<file path="config.mk">
export PLATFORM = asap7
export DESIGN_NAME = mem_rr_arbiter
export DESIGN_NICKNAME = d
export VERILOG_FILES = /design/src/rtl/mem_rr_arbiter_pkg.sv /design/src/rtl/mem_rr_arbiter_rr_picker.sv /design/src/rtl/mem_rr_arbiter.sv
export SDC_FILE = /design/constraint.sdc
export NUM_CORES = 1
export LEC_CHECK = 0
export BUFFER_PORTS_ARGS = -buffer_cell BUFx4_ASAP7_75t_R
export CAP_MARGIN = 20
export CELL_PAD_IN_SITES_DETAIL_PLACEMENT = 0
export CELL_PAD_IN_SITES_GLOBAL_PLACEMENT = 1
export CORE_UTILIZATION = 42
export CORNER = TC
export DETAILED_ROUTE_END_ITERATION = 8
export PLACE_DENSITY_LB_ADDON = 0.1
export SLEW_MARGIN = 5
export SYNTH_ARGS = -nofsm -noshare
export SYNTH_HDL_FRONTEND = slang
export SYNTH_SLANG_ARGS = --single-unit
</file>
<file path="constraint.sdc">
# times in ps, capacitances in fF
create_clock -name clk -period 805 [get_ports clk]
set_input_delay 120.75 -clock clk [delete_from_list [all_inputs] [get_ports clk]]
set_output_delay 120.75 -clock clk [all_outputs]
set_load 1 [all_outputs]
</file>
<file path="src/rtl/mem_rr_arbiter_pkg.sv">
// Shared types and constants for the round-robin memory arbiter and its picker.
// The bus widths match the existing mem interface address and data buses.
package mem_rr_arbiter_pkg;
  localparam int ADDR_W      = 32;
  localparam int DATA_W      = 32;
  localparam int WIDTH_W     = 4;
  localparam int ARB_REQ_NUM = 4;

  typedef enum logic [1:0] {
    ARB_IDLE    = 2'd0,
    ARB_ISSUE   = 2'd1,
    ARB_RELEASE = 2'd2
  } arb_state_t;

  // Wraps at n rather than at a power of two, so non-power-of-two requester counts rotate correctly.
  function automatic int ptr_wrap_inc(input int idx, input int n);
    return (idx + 1 >= n) ? 0 : idx + 1;
  endfunction
endpackage

</file>
<file path="src/rtl/mem_rr_arbiter_rr_picker.sv">
// Combinational round-robin picker: returns the first asserted request at or after ptr, wrapping.
// Kept generic so other arbiters can reuse it.
module rr_picker
  import mem_rr_arbiter_pkg::*;
#(
  parameter int REQ_NUM = ARB_REQ_NUM,
  parameter int ID_W    = $clog2(REQ_NUM)
) (
  input  logic [REQ_NUM-1:0] req,
  input  logic [ID_W-1:0]    ptr,
  output logic               valid,
  output logic [ID_W-1:0]    grant
);

  logic [ID_W-1:0]    cand_idx [REQ_NUM];
  logic [REQ_NUM-1:0] cand_req;

  // Slot gi is the requester gi positions after ptr in rotation order.
  generate
    for (genvar gi = 0; gi < REQ_NUM; gi++) begin : g_cand
      assign cand_idx[gi] = ID_W'((int'(ptr) + gi) % REQ_NUM);
      assign cand_req[gi] = req[cand_idx[gi]];
    end
  endgenerate

  always_comb begin
    valid = 1'b0;
    grant = '0;
    for (int i = REQ_NUM - 1; i >= 0; i--) begin
      if (cand_req[i]) begin
        valid = 1'b1;
        grant = cand_idx[i];
      end
    end
  end

endmodule

</file>
<file path="src/rtl/mem_rr_arbiter.sv">
// Round-robin arbiter sharing one mem word-access port among REQ_NUM requesters.
// Exactly one downstream transaction is in flight; a dead cycle follows each completion.
module mem_rr_arbiter
  import mem_rr_arbiter_pkg::*;
#(
  parameter int REQ_NUM = ARB_REQ_NUM,
  parameter int ID_W    = $clog2(REQ_NUM)
) (
  input  logic               clk,
  input  logic               rst,
  input  logic [REQ_NUM-1:0] req_ce_i,
  input  logic [REQ_NUM-1:0] req_we_i,
  input  logic [ADDR_W-1:0]  req_addr_i  [0:REQ_NUM-1],
  input  logic [WIDTH_W-1:0] req_width_i [0:REQ_NUM-1],
  input  logic [DATA_W-1:0]  req_data_i  [0:REQ_NUM-1],
  output logic [DATA_W-1:0]  req_data_o  [0:REQ_NUM-1],
  output logic [REQ_NUM-1:0] req_ready_o,
  output logic               mem_ce_o,
  output logic               mem_we_o,
  output logic [ADDR_W-1:0]  mem_addr_o,
  output logic [WIDTH_W-1:0] mem_width_o,
  output logic [DATA_W-1:0]  mem_data_o,
  input  logic [DATA_W-1:0]  mem_data_i,
  input  logic               mem_ready_i,
  output logic               busy_o,
  output logic [ID_W-1:0]    grant_id_o
);

  arb_state_t state_reg, state_next;

  logic [ID_W-1:0]    ptr_reg;
  logic [ID_W-1:0]    grant_reg;
  logic               mem_ce_reg;
  logic               mem_we_reg;
  logic [ADDR_W-1:0]  mem_addr_reg;
  logic [WIDTH_W-1:0] mem_width_reg;
  logic [DATA_W-1:0]  mem_data_reg;
  logic [REQ_NUM-1:0] req_ready_reg;

  logic               pick_valid;
  logic [ID_W-1:0]    pick_id;
  logic               issue_en;
  logic               done_en;

  rr_picker #(
    .REQ_NUM(REQ_NUM),
    .ID_W   (ID_W)
  ) u_picker (
    .req  (req_ce_i),
    .ptr  (ptr_reg),
    .valid(pick_valid),
    .grant(pick_id)
  );

  always_ff @(posedge clk) begin
    if (rst) begin
      state_reg <= ARB_IDLE;
    end else begin
      state_reg <= state_next;
    end
  end

  always_comb begin
    state_next = state_reg;
    issue_en   = 1'b0;
    done_en    = 1'b0;
    unique case (state_reg)
      ARB_IDLE: begin
        if (pick_valid) begin
          issue_en   = 1'b1;
          state_next = ARB_ISSUE;
        end
      end
      ARB_ISSUE: begin
        if (mem_ready_i) begin
          done_en    = 1'b1;
          state_next = ARB_RELEASE;
        end
      end
      ARB_RELEASE: state_next = ARB_IDLE;
      default:     state_next = ARB_IDLE;
    endcase
  end

  // Request fields are captured once at grant, so requesters may change them during ISSUE.
  always_ff @(posedge clk) begin
    if (rst) begin
      ptr_reg       <= '0;
      grant_reg     <= '0;
      mem_ce_reg    <= 1'b0;
      mem_we_reg    <= 1'b0;
      mem_addr_reg  <= '0;
      mem_width_reg <= '0;
      mem_data_reg  <= '0;
      req_ready_reg <= '0;
    end else begin
      req_ready_reg <= '0;
      if (issue_en) begin
        grant_reg     <= pick_id;
        mem_ce_reg    <= 1'b1;
        mem_we_reg    <= req_we_i[pick_id];
        mem_addr_reg  <= req_addr_i[pick_id];
        mem_width_reg <= req_width_i[pick_id];
        mem_data_reg  <= req_data_i[pick_id];
      end
      if (done_en) begin
        mem_ce_reg               <= 1'b0;
        req_ready_reg[grant_reg] <= 1'b1;
        ptr_reg                  <= ID_W'(ptr_wrap_inc(int'(grant_reg), REQ_NUM));
      end
    end
  end

  // Each requester's read data holds until its own next completion; writes return zero.
  generate
    for (genvar gi = 0; gi < REQ_NUM; gi++) begin : g_rdata
      logic [DATA_W-1:0] data_reg;
      always_ff @(posedge clk) begin
        if (rst) begin
          data_reg <= '0;
        end else if (done_en && (grant_reg == ID_W'(gi))) begin
          data_reg <= mem_we_reg ? '0 : mem_data_i;
        end
      end
      assign req_data_o[gi] = data_reg;
    end
  endgenerate

  assign req_ready_o = req_ready_reg;
  assign mem_ce_o    = mem_ce_reg;
  assign mem_we_o    = mem_we_reg;
  assign mem_addr_o  = mem_addr_reg;
  assign mem_width_o = mem_width_reg;
  assign mem_data_o  = mem_data_reg;
  assign busy_o      = (state_reg != ARB_IDLE);
  assign grant_id_o  = grant_reg;

endmodule

</file>
==> results.md, run 1 <==
* Outcome: complete, no violations
* CTS root buf: BUFx4
* Most common flop cell mapped by yosys: DFFHQNx1
* Total GRT Usage at 0.1268
* Min cycle time layout at 553.5 ps
* TNS Setup at 0 ps
* DR vias/cell at 7.930
* Drt total wl at 5.664 mm
* CP Max Fanout at 50
* # IOs at 520
* Cell variety after synth at 30
* Share of layout cells above drive strength 1 at 0.5556
* CTS sink count at 208
* Register area share after synthesis at 0.3377
* Die ar. at 514.3 um2
* Port bufs at 519
* Wl on M2 at 1.921 mm
* Final worst-path cycle share at 0.6875
* Initial Utilization at 0.4243
* Sw frac at 0.2696
* Clk buf depth at 3
* Cell Rows at 76
* M4 Wirelength at 834 um
* Synthesized area at about 180 um2
* Final Hold Vio Count at 0
* Worst Tran Pin Value at 273.7 ps
* Die height at 22.68 um
* Gate power share at 0.291
* First-pass GRT wire length at 8.272 mm
* Clock power share at 0.319
* Fin cells at 2031
* Resized cells post-CTS at 0
* Syn avg cell area at 0.1229 um2
* RSZ-0062 raised after global routing: false
* PnR Total Power at 0.9152 mW
* Seq cells post-synth at 208
* GP Congestion at between 0.5 and 0.6
* TritonCTS clock tree: done
* Number of buffers added for setup after CTS at 0
* Syn nets at 1776
* Slew HR at 0.1448
* DP Wirelength at 3.980 mm
* Lkg Pwr at 234.8 nW
* 1st-iter DRT viols at about 460
* Reg clk slew, reported paths at 17 ps
* Placed Cells at 1984
* CTS buffer count at 26
* Remaining antenna violation count at 0
* Total Nets Final at 2175
* Crit path kind: reg2reg
* Pre-Repair DR Iteration Count at 4
* FF-to-FF setup slack at approximately 250 ps
* Wire per inst at 2.789 um
* Async SR Flop Fraction at 0
* Largest net degree at the start of global routing at 133
* Pwr Density at 3924 mW/mm2
* M3 Routed Length at 2.432 mm
* Sequential Power Share at 0.389
* Maximum clock rate at roughly 1.8 GHz
* Most frequent cells in the layout: 522 x BUFx4, 306 x OA211x2, 213 x INVx1
* Chip width at about 23 um
* CP Data Required Time at approximately 900 ps
* Vias at 16110
* Count of final setup violators at 0
* NetSw at 0.2468 mW
* Crit path launch type: flip-flop
* Core Util, Final at 0.5510
* MaxCap Viol Count at 0
* Peak supply drop at 1.611 mV
* CTS H-tree lvls at 1
* Max-slew violations at 0
* Syn. warnings at 1
* GRT overflow at 0
* Hold Crit Class: in2reg
* Worst clock skew at about 8 ps
* Arrival @ worst endpoint at 644 ps
* Ant diodes at 0
* Hold buffer count at CTS at 0
* Core Box Area at 423.3 um2
* Final WS setup at around 250 ps
* Vias in the first global route at 14830
* Worst slack, placed at 267.1 ps
* Skew-Pair Late Insertion Delay at 99 ps
* Post-route DRC at 0
* Cell internal pwr at 0.6682 mW
* Synthesis-to-finish area growth at 29.86%
* Cells after synthesis at 1461
* Fillcell total at roughly 2400
* Most common cell after layout, fill and taps aside: BUFx4
* Setup crit end kind: flip-flop
* Largest register FFs at 128
Yosys cell counts (2+ instances only):
cell type    n  share of area
AND2x2      33          0.016
AND3x1      65          0.032
AO21x1      59          0.029
AO221x1     33          0.027
AO222x2     19          0.019
AOI21x1     69          0.045
AOI221x1    19          0.022
BUFx2      143          0.058
BUFx3       10         0.0049
BUFx4f       3         0.0019
BUFx6f       7         0.0057
DFFHQNx1   208           0.34
INVx1      214          0.052
NAND2x1    134          0.065
NOR2x1      24          0.012
OA211x2    306           0.20
OA21x2      66          0.038
OA22x2      31          0.025
OAI21x1      2         0.0013
OR3x1        6         0.0029
cells by family after synthesis:
group | after synthesis | synth area share
xor gates and xnor gates | 1 | 0.0008930
buffers and inverters | 378 | 0.1231
DFF | 208 | 0.3377
and+or+nand+nor | 268 | 0.1330
AOI/OAI and AO/OA | 606 | 0.4053
per-stage QoR:
stage / area [um2] / hold WS, ps
3_5_place_dp: 225.7 / 68.76
2_1_floorplan: 179.6 / 66.28
3_3_place_gp: 225.7 / 68.25
6_report: 233.2 / 55.37
5_1_grt: 233.2 / 47.78
4_1_cts: 233.2 / 50.30
power groups by stage:
stage	combinational [mW]	sequential (mW)	clock (mW)
final	0.267	0.356	0.292
after global routing	0.279	0.357	0.304
after CTS	0.268	0.357	0.294
after detailed placement	0.267	0.366	0
after global placement	0.266	0.366	0
after floorplan	0.178	0.364	0
per-layer routing:
layer | global-route usage | vias up | part of all wire
M2 | 0.2633 | 8482 | 0.34
M5 | 0.06050 | 0 | 0.084
M4 | 0.07135 | 351 | 0.15
M1 | - | 6002 | -
M7 | 0 | - | 0
M3 | 0.2321 | 1270 | 0.43
M6 | 0 | 0 | 0
path summary, 6_finish.rpt:
path,from,endpoint,depth (start not counted)
setup / recovery,ptr_reg[1],mem_addr_o[30],6
hold / removal,req_addr_i[61],mem_addr_o[29],3
setup reg to reg,ptr_reg[1],mem_addr_o[30],6
hold reg to reg,mem_data_o[17],mem_data_o[17],2
final cells by class:
type | instances | area (um2) | share of cell area
Clock buffer | 47 | 7.552 | 0.03238
Inverter | 215 | 9.462 | 0.04057
Multi-Input combinational cell | 875 | 96.84 | 0.4152
Sequential cell | 208 | 60.65 | 0.2601
Tap cell | 152 | 4.432 | 0.01900
Timing Repair Buffer | 534 | 54.28 | 0.2327
critical path: stages, from the launching register on:
cell and delay [ps]:
DFFHQNx1 50, BUFx3 58, INVx3 67, AO21x1 100, OA211x2 164, OA22x2 55
OA21x2 24
(Power assumes the default switching activity.)
==> run 2: changes to the inputs <==
--- a/config.mk
+++ b/config.mk
@@ -9,7 +9,7 @@
 export CAP_MARGIN = 20
 export CELL_PAD_IN_SITES_DETAIL_PLACEMENT = 0
 export CELL_PAD_IN_SITES_GLOBAL_PLACEMENT = 1
-export CORE_UTILIZATION = 42
+export CORE_UTILIZATION = 39
 export CORNER = TC
 export DETAILED_ROUTE_END_ITERATION = 8
 export PLACE_DENSITY_LB_ADDON = 0.1
==> constraint.sdc (replaced) <==
# times in ps, capacitances in fF
create_clock -name clk -period 574 [get_ports clk]
set_input_delay 86.1 -clock clk [delete_from_list [all_inputs] [get_ports clk]]
set_output_delay 86.1 -clock clk [all_outputs]
set_load 1 [all_outputs]
==> results.md, run 2 (same netlist as run 1, synthesis figures left out) <==
* Outcome: complete, no violations
* Fillcell total at approximately 2500
* Chip width at 23.46 um
* MaxCap Viol Count at 0
* Hold Crit Class: in2reg
* 1st-iter DRT viols at 436
* Cell Rows at 79
* Peak supply drop at 3.523 mV
* Crit path kind: reg2reg
* Lkg Pwr at between 200 and 250 nW
* Final worst-path cycle share at 0.7820
* Initial Utilization at 0.3937
* Core Box Area at approximately 460 um2
* CP Data Required Time at 639 ps
* Post-route DRC at 0
* Cell Area, Placed at 226.8 um2
* Total Nets Final at around 2200
* Maximum single-stage delay on the critical path at roughly 120 ps
* CTS sink count at 208
* Clk buf depth at 3
* Crit path launch type: flip-flop
* Remaining antenna violation count at 0
* Die height at between 20 and 25 um
* Final Hold Vio Count at 0
* CTS H-tree lvls at 1
* Pre-Repair DR Iteration Count at 5
* Share of layout cells above drive strength 1 at 0.5520
* Wire per inst at between 2 and 3 um
* Worst clock skew at 7.796 ps
* Maximum clock rate at between 2 and 2.5 GHz
* DP Wirelength at 4.218 mm
* Final WS setup at 125.1 ps
* Final instance area at around 230 um2
* Min cycle time layout at 448.9 ps
* CTS root buf: BUFx8
* HP Start: req_addr_i[32]
* Most frequent cells in the layout: 519 x BUFx4, 306 x OA211x2, 213 x INVx1
* CTS buffer count at 14
* Crit-path slowest cell: OA211x2
* TritonCTS clock tree: done
* Worst slack, placed at about 130 ps
* Max-slew violations at 0
* Slew HR at 0.08503
* Drt total wl at between 5 and 6 mm
* Crit-path cells: BUFx3 -> OA211x2 -> OA211x2 -> OA22x2 -> OA21x2
* Skew-Pair Late Insertion Delay at 83 ps
* DR vias/cell at 7.848
* Die ar. at 550.3 um2
* Arrival @ worst endpoint at 514 ps
* Setup crit end kind: flip-flop
* Ant diodes at 0
* # IOs at 520
* Total GRT Usage at 0.1237
* Vias in the first global route at between 10000 and 15000
* GP Congestion at 0.5734
* Count of final setup violators at 0
* Number of buffers added for setup after CTS at 0
* Top cell by count, worst path: OA211x2
* FF-to-FF setup slack at 125 ps
* Most common cell after layout, fill and taps aside: BUFx4
* Resized cells post-CTS at 0
* Vias at approximately 16000
* CP Max Fanout at slightly above 40
* Synthesis-to-finish area growth at 29.64%
* Largest net degree at the start of global routing at 130
* Worst flop-to-flop path startpoint: ptr_reg[1]
* Hold buffer count at CTS at 0
* GRT overflow at 0
* First-pass GRT wire length at 8.660 mm
* Port bufs at ~520
* Setup crit start: ptr_reg[1]
* Worst Tran Pin Value at approximately 300 ps
* Pwr Density at 5350 mW/mm2
* Largest register FFs at 128
* RSZ-0062 raised after global routing: false
* Reg clk slew, reported paths at 16 ps
* TNS Setup at 0 ps
## run 2: stage by stage
stage	hold slack [ps]	std cells	total power [mW]	utilization
2_1_floorplan	66.28	1461	0.7599	-
3_3_place_gp	68.30	1999	0.8903	0.4973
3_5_place_dp	68.10	1999	0.8906	0.4973
4_1_cts	32.81	2022	1.253	0.5105
5_1_grt	32.23	2022	1.281	0.5105
6_report	36.36	2022	1.246	0.5105
## run 2: worst max-delay path: cells and delay by family (launching register included)
family,cells,cell delay [ps]
DFF,1,61
buffers and inverters,1,61
AOI/OAI and AO/OA,4,287
## run 2: worst paths after layout
path,endpoint,cells after the start
min reg2reg,mem_data_o[9],2
min,mem_addr_o[0],3
max reg2reg,mem_data_o[28],5
max,mem_data_o[28],5
## run 2: power by group
| group | total [mW] | switching [mW] | internal, mW |
|---|---|---|---|
| Combinational | 0.376 | 0.164 | 0.211 |
| Clock | 0.370 | 0.162 | 0.208 |
| Sequential | 0.500 | 0.0223 | 0.478 |
## run 2: area by class of cell
cell class,count,area (um2),area share
Tap cell,158,4.607,0.01979
Timing Repair Buffer,543,55.24,0.2373
Clock buffer,21,5.628,0.02417
Inverter,215,9.462,0.04064
Clock inverter,2,0.3937,0.001691
Sequential cell,208,60.65,0.2605
Multi-Input combinational cell,875,96.84,0.4159
## run 2: routing by layer
metal  vias to the layer above  part of all wire  routed length, um  global-route usage
M1                        5983                 -                  -                   -
M2                        8392              0.35               2086              0.2623
M3                        1138              0.43               2541              0.2217
M4                         354              0.13                746             0.06225
M5                           2             0.092                544             0.06851
M6                           0                 0                  0                   0
M7                           -                 0                  0                   0
==> run 3: changes to the inputs <==
--- a/config.mk
+++ b/config.mk
@@ -5,11 +5,12 @@
 export SDC_FILE = /design/constraint.sdc
 export NUM_CORES = 1
 export LEC_CHECK = 0
+export ABC_AREA = 1
 export BUFFER_PORTS_ARGS = -buffer_cell BUFx4_ASAP7_75t_R
 export CAP_MARGIN = 20
 export CELL_PAD_IN_SITES_DETAIL_PLACEMENT = 0
 export CELL_PAD_IN_SITES_GLOBAL_PLACEMENT = 1
-export CORE_UTILIZATION = 39
+export CORE_UTILIZATION = 38
 export CORNER = TC
 export DETAILED_ROUTE_END_ITERATION = 8
 export PLACE_DENSITY_LB_ADDON = 0.1
==> constraint.sdc (replaced) <==
# times in ps, capacitances in fF
create_clock -name clk -period 416 [get_ports clk]
set_input_delay 62.4 -clock clk [delete_from_list [all_inputs] [get_ports clk]]
set_output_delay 62.4 -clock clk [all_outputs]
set_load 1 [all_outputs]
==> results.md, run 3 <==
* 1st-iter DRT viols at 258
* Most common cell in the synthesized netlist: INVx1
* Port bufs at 519
* Fillcell total at 2552
* Worst flop-to-flop path startpoint: ptr_reg[0]
* CP Data Required Time at 495 ps
* Clk buf depth at 3
* Crit path launch type: flip-flop
* Total Nets Final at 2282
* Crit-path slowest cell: DFFHQNx1
* HP Start: req_we_i[0]
* Crit-path cells: BUFx3 -> NAND2x1 -> INVx1 -> NOR2x1 -> NOR2x1 -> NOR2x1 -> AND2x2 -> AOI21x1 -> NAND2x1 -> INVx1 -> BUFx3 -> OA21x2 -> NAND2x1 -> AOI21x1
* Most common cell after layout, fill and taps aside: BUFx4
* Lkg Pwr at 230.5 nW
* Vias in the first global route at 14020
* Pwr Density at roughly 9000 mW/mm2
* Synth top cells by count: 332 x INVx1, 208 x DFFHQNx1, 186 x AO21x1, 157 x AOI21x1, 129 x OA211x2
* Syn nets at 1815
* Die height at approximately 23 um
* Min cycle time layout at 392.4 ps
* Hold Crit Class: in2reg
* GRT overflow at 0
* GP Congestion at around 0.57
* WP buf/inv at 4
* Most frequent cells in the layout: 522 x BUFx4, 331 x INVx1, 207 x DFFHQNx1
* Cell Rows at 78
* Count of final setup violators at 0
* Reg clk slew, reported paths at 16 ps
* Share of layout cells above drive strength 1 at 0.4427
* Final WS setup at 23.63 ps
* Top Family by Delay on Critical Path: simple AND/OR/NAND/NOR gates
* GRT Max-Usage Layer: M2
* Largest net degree at the start of global routing at 129
* Core Box Area at 444.7 um2
* M3 Use GR at 0.2034
* Total GRT Usage at 0.1153
* Final worst-path cycle share at 0.9432
* Max-slew violations at 0
* # IOs at 520
* Ant diodes at 0
* TNS Setup at 0 ps
* Cells after synthesis at 1500
* Setup crit end kind: flip-flop
* Maximum clock rate at ~2.5 GHz
* CTS buffer count at 27
* DR vias/cell at 6.683
* Vias at 14280
* Worst R2R End: mem_addr_o[28]
* Worst clock skew at 7.246 ps
* Peak supply drop at 4.077 mV
* Register area share after synthesis at 0.3563
* TritonCTS clock tree: done
* CTS H-tree lvls at 1
* Hold Crit Depth at 4
* MaxCap Viol Count at 0
* Worst Tran Pin Value at 211.9 ps
* Pre-Repair DR Iteration Count at 4
* Remaining antenna violation count at 0
* Drt total wl at 5.238 mm
* Die ar. at between 500 and 600 um2
* RSZ-0062 raised after global routing: false
* Cell variety after synth at 25
* Worst slack, placed at 23.23 ps
* Crit path kind: reg2reg
* Grt M4 use at 0.06580
* Skew-Pair Late Insertion Delay at ~100 ps
* CTS root buf: BUFx4
* Outcome: complete, no violations
* CTS sink count at 208
* Worst-case reg-to-reg path depth at 14
* Wire per inst at 2.451 um
* DP Wirelength at roughly 4 mm
* Slew HR at 0.3379
* Syn avg cell area at 0.1135 um2
* Endpoint, Worst Hold: mem_we_o
* Final Hold Vio Count at 0
* Syn. warnings at 1
* Synth top area cells: DFFHQNx1 36%, AOI21x1 11%, AO21x1 9.6%
* M2 usage at 0.2401
* Async SR Flop Fraction at 0
* Largest register FFs at between 100 and 150
* Maximum single-stage delay on the critical path at 63 ps
* Top cell type's share of synthesized area at 0.3563
* CP Max Fanout at 31
* Initial Utilization at 0.3828
* Largest area contributor in the netlist: DFFHQNx1
* Chip width at 23.16 um
* FF-to-FF setup slack at 24 ps
* Synthesis-to-finish area growth at 34.38%
* Arrival @ worst endpoint at 472 ps
* Post-route DRC at 0
* Most common flop cell mapped by yosys: DFFHQNx1
* First-pass GRT wire length at 7.793 mm
* Seq cells post-synth at 208
* Synthesized area at about 170 um2
-- run 3: cell types whose count changed in the layout (fill, tap and decap cells not counted), sizes merged, moves of 68 or more --
cell   previous run  this run
AO21             59       186
AOI21            69       157
INV             216       335
NAND2           135        60
NOR2             24        92
OA211           306       129
-- run 3: through the flow --
stage	hold slack [ps]	total power, mW	instance area, um2	util	std cells
after floorplan	64.43	1.334	170.2	-	1500
after global placement	66.29	1.576	222.1	0.4995	2090
after detailed placement	66.41	1.578	222.1	0.4995	2090
after CTS	2.240	2.064	228.5	0.5138	2134
after global routing	0.01112	2.127	228.7	0.5144	2137
final	5.988	2.051	228.7	0.5144	2137
-- run 3: area by class of cell --
cell class | instances | area, um2 | share of cell area
well taps | 156 | 4.549 | 0.01989
flip-flops and latches | 208 | 60.68 | 0.2653
clock inverters | 1 | 0.1021 | 0.0004462
inverters | 334 | 14.65 | 0.06407
clock buffers | 42 | 6.211 | 0.02716
multi-input cells | 842 | 85.54 | 0.3740
repair buffers | 554 | 56.98 | 0.2491
-- run 3: worst max-delay path by stage --
stage	startpoint	to	slack [ps]	cells past startpoint
floorplan	ptr_reg[0]	mem_width_o[2]	75	12
global placement	ptr_reg[0]	mem_addr_o[0]	29	13
detailed placement	ptr_reg[0]	mem_data_o[13]	23	13
CTS	ptr_reg[0]	mem_data_o[13]	20	13
global route	ptr_reg[0]	mem_data_o[30]	4	14
finish	ptr_reg[0]	mem_addr_o[28]	24	14
-- run 3: logic make-up (layout without fill, tap and decap cells) --
| group | Yosys count | after routing | share of synthesized area |
|---|---|---|---|
| compound gates | 590 | 590 | 0.3711 |
| xor+xnor | 2 | 2 | 0.001970 |
| flops | 208 | 208 | 0.3563 |
| simple gates | 250 | 250 | 0.1295 |
| buf+inv | 450 | 931 | 0.1411 |
-- run 3: worst min-delay path, cell delays in order --
cell,delay (ps)
BUFx4,22
AOI21x1,12
AOI21x1,9
OA21x2,15
-- run 3: timing repair --
| action | CTS | global route |
|---|---|---|
| resized for setup | 0 | 0 |
| setup buffers | 0 | 1 |
| hold endpoints to repair | 1 | 2 |
| endpoints found under the setup margin | 0 | 39 |
| hold buffers | 1 | 2 |
-- run 3: per-layer routing --
layer / vias to the layer above / wire, um
M7: - / 0
M6: 0 / 0
M5: 2 / 508
M4: 373 / 702
M3: 912 / 2201
M2: 7253 / 1824
M1: 5741 / -
-- run 3: report_power, final --
group          internal [mW]  switching, mW
registers              0.704         0.0409
clock network          0.276          0.222
logic                  0.389          0.419
total                   1.37          0.681
